`config.mk`:
```
export PLATFORM = asap7
export DESIGN_NAME = control_filtro_biquad
export DESIGN_NICKNAME = d
export VERILOG_FILES = /design/src/rtl/control_filtro_biquad_pkg.sv /design/src/rtl/control_filtro_biquad_contador_espera.sv /design/src/rtl/control_filtro_biquad.sv
export SDC_FILE = /design/constraint.sdc
export NUM_CORES = 1
export LEC_CHECK = 0
export BUFFER_PORTS_ARGS = -buffer_cell BUFx2_ASAP7_75t_R
export CAP_MARGIN = 20
export CORE_UTILIZATION = 25
export CORNER = WC
export DETAILED_ROUTE_END_ITERATION = 6
export PLACE_DENSITY_LB_ADDON = 0.15
export SETUP_SLACK_MARGIN = 40.0
export SYNTH_ARGS = -nofsm -noshare
export SYNTH_HDL_FRONTEND = slang
export SYNTH_SLANG_ARGS = --single-unit
```
`constraint.sdc`:
```
# times in ps, capacitances in fF
create_clock -name clk -period 370 [get_ports clk]
set_input_delay 55.5 -clock clk [delete_from_list [all_inputs] [get_ports clk]]
set_output_delay 55.5 -clock clk [all_outputs]
set_load 0.5 [all_outputs]
```
`src/rtl/control_filtro_biquad_pkg.sv`:
```
// -----------------------------------------------------------------------------
// control_filtro_biquad_pkg
// Shared constants for the biquad control unit and its datapath:
//   - FSM state encodings (3 bits), IDLE, five MAC steps, SHIFT
//   - mux select codes for the signal (S), coefficient (C) and addend (Z)
//     operands of the datapath operation resultado = S*C + Z
//   - dwell counter width
// -----------------------------------------------------------------------------
package control_filtro_biquad_pkg;

  localparam logic [2:0] ST_IDLE  = 3'd0;
  localparam logic [2:0] ST_MAC1  = 3'd1;
  localparam logic [2:0] ST_MAC2  = 3'd2;
  localparam logic [2:0] ST_MAC3  = 3'd3;
  localparam logic [2:0] ST_MAC4  = 3'd4;
  localparam logic [2:0] ST_MAC5  = 3'd5;
  localparam logic [2:0] ST_SHIFT = 3'd6;

  localparam logic [2:0] SEL_S_FK  = 3'd0;
  localparam logic [2:0] SEL_S_FK1 = 3'd1;
  localparam logic [2:0] SEL_S_FK2 = 3'd2;
  localparam logic [2:0] SEL_S_UK  = 3'd3;

  // b2 equals b0 for the symmetric low-pass numerator, so SEL_C_B0 serves both
  localparam logic [1:0] SEL_C_A1 = 2'd0;
  localparam logic [1:0] SEL_C_A2 = 2'd1;
  localparam logic [1:0] SEL_C_B0 = 2'd2;
  localparam logic [1:0] SEL_C_B1 = 2'd3;

  localparam logic [2:0] SEL_Z_CERO = 3'd0;
  localparam logic [2:0] SEL_Z_UK   = 3'd1;
  localparam logic [2:0] SEL_Z_AC1  = 3'd2;
  localparam logic [2:0] SEL_Z_AC2  = 3'd3;
  localparam logic [2:0] SEL_Z_AC3  = 3'd4;

  localparam int CNT_W = 4;

endpackage

```
`src/rtl/control_filtro_biquad_contador_espera.sv`:
```
// -----------------------------------------------------------------------------
// contador_espera
// Dwell counter for the MAC states. Counts cycles spent in the current state
// and flags the last dwell cycle.
//   i_clk    system clock
//   i_reset  synchronous active-high reset (count -> 0)
//   i_clr    reload the count to 0 at the next edge (state change / idle)
//   o_fin    high during the last of MAC_CYCLES dwell cycles
// -----------------------------------------------------------------------------
module contador_espera
  import control_filtro_biquad_pkg::*;
#(
  parameter int MAC_CYCLES = 1
) (
  input  logic i_clk,
  input  logic i_reset,
  input  logic i_clr,
  output logic o_fin
);

  localparam logic [CNT_W-1:0] LAST = CNT_W'(MAC_CYCLES - 1);

  logic [CNT_W-1:0] r_cnt;

  // Saturates at LAST so the count can never wrap while a state is held
  always_ff @(posedge i_clk) begin
    if (i_reset) begin
      r_cnt <= '0;
    end else if (i_clr) begin
      r_cnt <= '0;
    end else if (r_cnt != LAST) begin
      r_cnt <= r_cnt + 1'b1;
    end
  end

  assign o_fin = (r_cnt == LAST);

endmodule

```
`src/rtl/control_filtro_biquad.sv`:
```
// -----------------------------------------------------------------------------
// control_filtro_biquad
// Sequencer for the low-pass biquad datapath. Each start strobe runs five
// multiply-accumulate steps and one history shift, then pulses done.
//   clk       system clock
//   reset     synchronous active-high reset
//   start     one-cycle sample strobe (ignored while busy, sets overrun)
//   en1..en7  datapath register loads: yk, fk, fk1, fk2, acum1, acum2, acum3
//   selmuxS   signal operand select
//   selmuxC   coefficient select
//   selmuxZ   addend select
//   busy      sequence in progress (MAC1..SHIFT)
//   done      one-cycle pulse in the first IDLE cycle after SHIFT
//   overrun   sticky: start seen while busy, cleared only by reset
// All outputs are decoded from registers only; none depends on start.
// -----------------------------------------------------------------------------
module control_filtro_biquad
  import control_filtro_biquad_pkg::*;
#(
  parameter int MAC_CYCLES = 1
) (
  input  logic       clk,
  input  logic       reset,
  input  logic       start,
  output logic       en1,
  output logic       en2,
  output logic       en3,
  output logic       en4,
  output logic       en5,
  output logic       en6,
  output logic       en7,
  output logic [2:0] selmuxS,
  output logic [1:0] selmuxC,
  output logic [2:0] selmuxZ,
  output logic       busy,
  output logic       done,
  output logic       overrun
);

  logic [2:0] r_state;
  logic [2:0] w_next;
  logic       r_done;
  logic       r_overrun;
  logic       w_fin;
  logic       w_clr;

  always_comb begin
    w_next = r_state;
    case (r_state)
      ST_IDLE:  if (start) w_next = ST_MAC1;
      ST_MAC1:  if (w_fin) w_next = ST_MAC2;
      ST_MAC2:  if (w_fin) w_next = ST_MAC3;
      ST_MAC3:  if (w_fin) w_next = ST_MAC4;
      ST_MAC4:  if (w_fin) w_next = ST_MAC5;
      ST_MAC5:  if (w_fin) w_next = ST_SHIFT;
      ST_SHIFT: w_next = ST_IDLE;
      default:  w_next = ST_IDLE;
    endcase
  end

  // Counter restarts from 0 in the first cycle of every new state and is
  // parked at 0 while idle
  assign w_clr = (w_next != r_state) || (r_state == ST_IDLE);

  contador_espera #(
    .MAC_CYCLES(MAC_CYCLES)
  ) u_espera (
    .i_clk   (clk),
    .i_reset (reset),
    .i_clr   (w_clr),
    .o_fin   (w_fin)
  );

  always_ff @(posedge clk) begin
    if (reset) begin
      r_state   <= ST_IDLE;
      r_done    <= 1'b0;
      r_overrun <= 1'b0;
    end else begin
      r_state <= w_next;
      // Registered so done lands in the IDLE cycle that follows SHIFT
      r_done  <= (r_state == ST_SHIFT);
      if (start && (r_state != ST_IDLE)) begin
        r_overrun <= 1'b1;
      end
    end
  end

  // Selects are held for the whole dwell; each load enable fires only in the
  // last dwell cycle so the arithmetic has settled when it is captured
  always_comb begin
    en1     = 1'b0;
    en2     = 1'b0;
    en3     = 1'b0;
    en4     = 1'b0;
    en5     = 1'b0;
    en6     = 1'b0;
    en7     = 1'b0;
    selmuxS = SEL_S_FK;
    selmuxC = SEL_C_A1;
    selmuxZ = SEL_Z_CERO;
    case (r_state)
      ST_MAC1: begin
        selmuxS = SEL_S_FK1;
        selmuxC = SEL_C_A1;
        selmuxZ = SEL_Z_UK;
        en5     = w_fin;
      end
      ST_MAC2: begin
        selmuxS = SEL_S_FK2;
        selmuxC = SEL_C_A2;
        selmuxZ = SEL_Z_AC1;
        en2     = w_fin;
      end
      ST_MAC3: begin
        selmuxS = SEL_S_FK;
        selmuxC = SEL_C_B0;
        selmuxZ = SEL_Z_CERO;
        en6     = w_fin;
      end
      ST_MAC4: begin
        selmuxS = SEL_S_FK1;
        selmuxC = SEL_C_B1;
        selmuxZ = SEL_Z_AC2;
        en7     = w_fin;
      end
      ST_MAC5: begin
        selmuxS = SEL_S_FK2;
        selmuxC = SEL_C_B0;
        selmuxZ = SEL_Z_AC3;
        en1     = w_fin;
      end
      // fk1 <= fk and fk2 <= fk1 on the same edge: both registers sample
      // their pre-edge inputs, so the history shifts correctly
      ST_SHIFT: begin
        en3 = 1'b1;
        en4 = 1'b1;
      end
      default: begin
      end
    endcase
  end

  assign busy    = (r_state != ST_IDLE);
  assign done    = r_done;
  assign overrun = r_overrun;

endmodule

```
==> summary.txt, run 1 <==
Timing
  – Max_slew headroom: 0.771
  – Fin crit share: 0.968
  – Slew @ Worst Pin: 73.4 ps
  – FMAX: ~2800 MHz
  – Final WS setup: around 12 ps
  – Clk_skew: approximately 3.3 ps
  – RSZ-0062 raised after global routing: yes
  – Fin Hold WS: a little under 30 ps
  – Hold Fails Final Rpt: 0
  – Max Transition Viols Final: 0
  – Final Setup Violations: 0
  – Setup TNS: 0 ps
  – Crit path time final: roughly 360 ps

Layout
  – Layout area overhead: 40.7%
  – # diodes: 0
  – Fin util: 0.376
  – Final Non-Filler Cells: 132
  – Layout Nets: between 90 and 100
  – Fraction of layout cells with a size suffix above 1: 0.620
  – Final Instance Area: roughly 11 µm²

Routing
  – First-pass DRT Iterations: 2
  – Wl on M2: between 60 and 70 µm
  – M3 wire length: approximately 80 µm
  – DR vias/cell: between 4 and 5
  – DRT antenna net count: 0
  – Drt drc: 0
  – Wire per inst: 1.20 µm
  – Initial DRC Count: 10
  – WL M4: about 12 µm
  – Final WL: approximately 160 µm
  – Total vias in the final route: 629

Setup path
  – Family with the most delay on the worst path: flip-flops
  – Max FO, Critical Path: 7
  – Worst Path Arrival: just over 300 ps
  – Buf+Inv Stages, Crit Path: 2
  – Startpoint types: flip-flop
  – Setup CP Type: reg -> out
  – Setup crit end kind: output pin
  – CP Cell Sequence: BUFx3 -> XOR2x2 -> AND2x2 -> BUFx2
  – Worst path max stage delay: roughly 88 ps
  – Max stage delay cell, worst path: DFFHQNx1
  – CP Data Required Time: approximately 310 ps

Logic synthesis
  – Post-Syn Instances: 64
  – Synth warn: 1
  – Post-Syn Nets: 67
  – Syn Area/Cell: between 0.1 and 0.15 µm²
  – Register bit total from synthesis: 9
  – Netlist cell types: 24
  – Register area share after synthesis: 0.324
  – Syn Std Cell Area: ~8.1 µm²

Place
  – DP Worst Slack: 41.5 ps
  – I/O Buffers: 19
  – GPL Wtd Cong: between 0.4 and 0.5
  – Post-placement cell area: ~10 µm²
  – Detailed Place HPWL: roughly 120 µm
  – Placed cells: 120

Clocking
  – Clock root buffer: BUFx2
  – CTS Sinks: 9
  – TritonCTS clock tree: built
  – Num CTS Buffers: 3
  – Worst-Skew Late Latency: roughly 56 ps
  – H-tree Lvls: 1
  – Clock-pin slew on the worst setup and hold paths: 27 ps
  – Clock Tree Buf Depth: 2

Floorplan
  – Core Box Area: between 30 and 40 µm²
  – Die area: between 50 and 60 µm²
  – Core Rows: 20
  – Die width: around 7.7 µm
  – Ports: 21
  – Initial Util: 0.267
  – Die span in y: between 7 and 8 µm

GRT
  – Global route total overflow: 0
  – Largest net degree at the start of global routing: 11
  – Vias in the first global route: about 600
  – Global Route Usage Sum: 0.0339
  – Global-route wire length before repair: 253 µm

Power
  – Combinational fraction of design power: 0.332
  – Pwr per Cell Area: between 5000 and 6000 mW/mm²
  – Clk network pwr share: 0.261
  – Switching power total: about 0.017 mW
  – VDD IR max: roughly 0.0022 V
  – Total chip power: roughly 0.062 mW
  – Internal Power: roughly 0.044 mW
  – Sw frac: 0.281
  – Reg power frac: 0.407
  – Static Leak: 165 nW

Job
  – Max Cap Violations: 0

Worst hold path
  – Worst Hold Class: in -> reg

Outcome
  – Status: complete, no violations
[routing by layer]
layer / GRT usage / vias up / part of all wire
M1: - / 260 / -
M2: 0.0683 / 314 / 0.39
M3: 0.0692 / 39 / 0.49
M4: 0.0226 / 16 / 0.076
M5: 0.00433 / 0 / 0.038
M6: 0 / 0 / 0
M7: 0 / - / 0
[what timing repair did]
| item | CTS | global route |
|---|---|---|
| gates cloned | 0 | 0 |
| pin swaps | 5 | 4 |
| gates resized for setup | 10 | 6 |
| setup buffers | 5 | 3 |
| setup endpoints to repair | 14 | 15 |
| hold buffers | 0 | 0 |
[power by group through the flow]
stage          combinational (mW)  sequential (mW)  clock (mW)
2_1_floorplan              0.0141           0.0255           0
3_3_place_gp               0.0179           0.0261           0
3_5_place_dp               0.0178           0.0260           0
4_1_cts                    0.0192           0.0251      0.0167
5_1_grt                    0.0216           0.0252      0.0173
6_report                   0.0206           0.0252      0.0162
[registers in the layout, summed over array words and instances, names as in the netlist]
register / flops
overrun: 1
done: 1
r_state: 3
u_espera.r_cnt: 4
[path summary, 6_finish.rpt]
path / from / endpoint / slack, ps / depth (start not counted)
hold / removal: reset / done$_SDFF_PP0_ / 29 / 3
setup reg to reg: r_state[1]$_SDFF_PP0_ / u_espera.r_cnt[0]$_SDFFE_PP0P_ / 67 / 4
hold reg to reg: overrun$_SDFFE_PP0P_ / overrun$_SDFFE_PP0P_ / 119 / 3
setup / recovery: r_state[0]$_SDFF_PP0_ / selmuxZ[0] / 12 / 4
[kinds of logic after synthesis]
family,Yosys count,synth area share
buffers and inverters,16,0.146
flip-flops,9,0.324
AO/OA/AOI/OAI,10,0.162
XOR/XNOR,3,0.0594
AND/OR/NAND/NOR,25,0.304
other,1,0.00540
[final cells by class]
class / instances / area, µm²
tie cells: 1 / 0.0437
inverters: 8 / 0.394
repair buffers: 32 / 2.55
clock buffers: 4 / 0.292
fillers: 167 / 18.9
well taps: 40 / 1.17
multi-input cells: 38 / 4.33
flip-flops and latches: 9 / 2.62
[tightest hold or removal path: stages]
cell   delay [ps]
BUFx2          21
OR4x1          22
INVx1          10
[cells in the mapped netlist]
master	number	area share
AND3x1	9	0.097
DFFHQNx1	9	0.32
INVx1	7	0.038
AND2x2	6	0.065
BUFx2	4	0.036
AO21x1	3	0.032
OA21x2	3	0.038
XOR2x2	3	0.059
AND4x1	2	0.025
BUFx4f	2	0.029
BUFx6f	2	0.036
NAND2x1	2	0.022
AND4x2	1	0.014
AO211x2	1	0.029
AOI211x1	1	0.022
INVx2	1	0.0072
NAND3x2	1	0.036
NOR2x1	1	0.011
OA31x2	1	0.027
OAI21x1	1	0.014
OR2x2	1	0.011
OR3x1	1	0.011
OR4x1	1	0.013
TIELOx1	1	0.0054
[cells in the final DEF (no fill, tap or decap)]
cell and instances:
OR2x2 1, OR3x1 1, NOR2x1 1, BUFx6f 1
AND3x1 9, AND4x1 1, AND2x4 1, AND4x2 2
AOI211x1 1, AND2x2 5, TIELOx1 1, OR4x1 1
DFFHQNx1 9, BUFx3 10, BUFx2 25, OAI21x1 1
INVx1 5, NAND2x1 2, AO21x1 3, INVx2 3
NAND3x2 1, OA21x2 3, XOR2x2 3, AO211x2 1
OA31x2 1
(Power assumes the default switching activity.)
==> inputs of run 2 (changes only) <==
--- a/config.mk
+++ b/config.mk
@@ -7,6 +7,7 @@
 export LEC_CHECK = 0
 export BUFFER_PORTS_ARGS = -buffer_cell BUFx2_ASAP7_75t_R
 export CAP_MARGIN = 20
+export CORE_ASPECT_RATIO = 0.7
 export CORE_UTILIZATION = 25
 export CORNER = WC
 export DETAILED_ROUTE_END_ITERATION = 6
==> run 2 against run 1 <==
- sequential share of layout area fell by 3.4 points
- power up 14%
- critical endpoint is now en6
- critical path depth is 1 lower
- highest routed layer unchanged
- largest power group is now combinational logic
==> summary.txt, run 2 (synthesized netlist as in run 1, its figures left out) <==
Routing
  – Wire per inst: 1.30 µm (was 1.20 µm)
  – Drt drc: 0 (unchanged)
  – Total vias in the final route: 733 (was 629)
  – DR vias/cell: 5.09 (was 4.77)
  – Initial DRC Count: 6 (was 10)
  – Final WL: 187 µm (was 158 µm)
  – First-pass DRT Iterations: 2 (unchanged)
  – DRT antenna net count: 0 (unchanged)

Clocking
  – Post-CTS Hold Buffers: 0 (unchanged)
  – Worst-Skew Late Latency: 57 ps (was 56 ps)
  – Clock Tree Buf Depth: 2 (unchanged)
  – Num CTS Buffers: 3 (unchanged)
  – H-tree Lvls: 1 (unchanged)
  – TritonCTS clock tree: built (unchanged)
  – Clock-pin slew on the worst setup and hold paths: 27 ps (about the same)
  – CTS Sinks: 9 (unchanged)
  – Clock root buffer: BUFx2 (unchanged)

Power
  – VDD IR max: 0.00111 V (was 0.00220 V)
  – Sw frac: 0.276 (was 0.281)
  – Internal Power: 0.0511 mW (was 0.0444 mW)
  – Static Leak: 221 nW (was 165 nW)
  – Clk network pwr share: 0.226 (was 0.261)
  – Switching power total: 0.0196 mW (was 0.0174 mW)
  – Total chip power: 0.0709 mW (was 0.0620 mW)
  – Pwr per Cell Area: 5300 mW/mm² (was 5430 mW/mm²)
  – Reg power frac: 0.359 (was 0.407)
  – Combinational fraction of design power: 0.415 (was 0.332)

Setup path
  – Setup crit end kind: output pin (unchanged)
  – Buf+Inv Stages, Crit Path: 1 (was 2)
  – Worst path max stage delay: 82 ps (was 88 ps)
  – Worst Path Arrival: 299 ps (was 303 ps)
  – Family with the most delay on the worst path: simple AND/OR/NAND/NOR gates (was flip-flops)
  – CP Cell Sequence: AND4x2 -> AND4x2 -> BUFx3 (was BUFx3 -> XOR2x2 -> AND2x2 -> BUFx2)
  – Crit path top cell by count: AND4x2
  – Max FO, Critical Path: 7 (unchanged)
  – Startpoint types: flip-flop (unchanged)
  – Flop2flop setup slack: 42 ps (was 67 ps)
  – CP Data Required Time: 315 ps (about the same)
  – Setup CP Type: reg -> out (unchanged)
  – Max stage delay cell, worst path: DFFHQNx1 (unchanged)

Layout
  – Most frequent cells in the layout: BUFx2, BUFx3, DFFHQNx1, AND3x1, BUFx6f (was BUFx2, BUFx3, AND3x1, DFFHQNx1)
  – # diodes: 0 (unchanged)
  – Max FFs per register: 4 (unchanged)
  – Commonest non-fill, non-tap cell in the layout: BUFx2 (unchanged)
  – Fin util: 0.432 (was 0.376)
  – Layout Nets: 114 (was 96)
  – Biggest register: u_espera.r_cnt (unchanged)
  – Final Instance Area: 13.4 µm² (was 11.4 µm²)
  – Final Non-Filler Cells: 144 (was 132)
  – Fill cells: 153 (was 167)
  – Layout area overhead: 65.1% (was 40.7%)
  – Top Registers: u_espera.r_cnt (4), r_state (3) (unchanged)
  – Fraction of layout cells with a size suffix above 1: 0.700 (was 0.620)

Job
  – Max Cap Violations: 0 (unchanged)

Timing
  – Max_slew headroom: 0.751 (was 0.771)
  – Clk_skew: 3.94 ps (was 3.33 ps)
  – Final Setup Violations: 0 (unchanged)
  – Fin Hold WS: 28.7 ps (was 29.0 ps)
  – Final WS setup: 15.0 ps (was 11.8 ps)
  – FMAX: 2820 MHz (was 2790 MHz)
  – Max Transition Viols Final: 0 (unchanged)
  – RSZ-0062 raised after global routing: yes (unchanged)
  – Fin crit share: 0.959 (was 0.968)
  – Crit path time final: 355 ps (was 358 ps)
  – Hold Fails Final Rpt: 0 (unchanged)
  – Setup TNS: 0 ps (unchanged)
  – Slew @ Worst Pin: 79.7 ps (was 73.4 ps)

Place
  – I/O Buffers: 19 (unchanged)
  – Post-placement cell area: 10.0 µm² (was 10.2 µm²)
  – Detailed Place HPWL: 117 µm (was 119 µm)
  – DP Worst Slack: 39.4 ps (was 41.5 ps)
  – GPL Wtd Cong: 0.468 (was 0.481)
  – Placed cells: 114 (was 120)

Floorplan
  – Core Box Area: 31.0 µm² (was 30.3 µm²)
  – Die area: 59.6 µm² (was 59.2 µm²)
  – Initial Util: 0.262 (was 0.267)
  – Core Rows: 17 (was 20)
  – Die width: 8.81 µm (was 7.69 µm)
  – Die span in y: 6.76 µm (was 7.69 µm)
  – Ports: 21 (unchanged)

Worst hold path
  – Worst Hold Class: in -> reg (unchanged)

GRT
  – Vias in the first global route: 655 (was 598)
  – Largest net degree at the start of global routing: 11 (unchanged)
  – Global-route wire length before repair: 265 µm (was 253 µm)
  – Global route total overflow: 0 (unchanged)
  – Global Route Usage Sum: 0.0367 (was 0.0339)

Outcome
  – Status: complete, no violations (unchanged)
==> run 2: cell types whose count changed in the layout (fill, tap and decap cells not counted), moves of 2 or more <==
cell / delta
BUFx2: +5
AND2x4: +2
BUFx6f: +6
AND2x2: -2
BUFx3: +7
==> run 2: path summary, 6_finish.rpt <==
| path | startpoint | end | depth (start not counted) |
|---|---|---|---|
| max | u_espera.r_cnt[3]$_SDFFE_PP0P_ | en6 | 3 |
| min | reset | done$_SDFF_PP0_ | 3 |
| max reg2reg | r_state[1]$_SDFF_PP0_ | r_state[0]$_SDFF_PP0_ | 5 |
| min reg2reg | overrun$_SDFFE_PP0P_ | overrun$_SDFFE_PP0P_ | 3 |
==> run 2: power groups by stage <==
| stage | combinational (mW) | clock, mW | sequential [mW] |
|---|---|---|---|
| 2_1_floorplan | 0.0141 | 0 | 0.0255 |
| 3_3_place_gp | 0.0179 | 0 | 0.0260 |
| 3_5_place_dp | 0.0177 | 0 | 0.0260 |
| 4_1_cts | 0.0233 | 0.0163 | 0.0252 |
| 5_1_grt | 0.0305 | 0.0174 | 0.0255 |
| 6_report | 0.0295 | 0.0160 | 0.0254 |
==> run 2: area by class of cell <==
type | count | area [µm²] | area share
clock buffer | 4 | 0.292 | 0.0218
inverter | 8 | 0.408 | 0.0305
tap | 34 | 0.991 | 0.0741
multi-input combinational | 38 | 4.62 | 0.345
timing repair buffer | 50 | 4.40 | 0.329
sequential | 9 | 2.62 | 0.196
tie | 1 | 0.0437 | 0.00327
==> run 2: metal layers <==
layer  global-route usage  wire length [µm]  vias to the layer above
M7                      0                 0                        -
M6                      0                 0                        0
M5                 0.0141                12                        0
M4                 0.0298                18                       18
M3                 0.0682                87                       43
M2                 0.0685                68                      375
M1                      -                 -                      297
==> run 2: what timing repair did <==
action	CTS	global route
resized for setup	22	19
setup endpoints to repair	14	18
cloned	0	0
setup buffers	15	11
pin swaps	8	8
==> run 2: worst register-to-register path, delay by kind of cell, from the launching register on <==
kind	cells	stage delay [ps]
simple gates	2	74
compound gates	1	40
flops	1	107
buf+inv	2	86
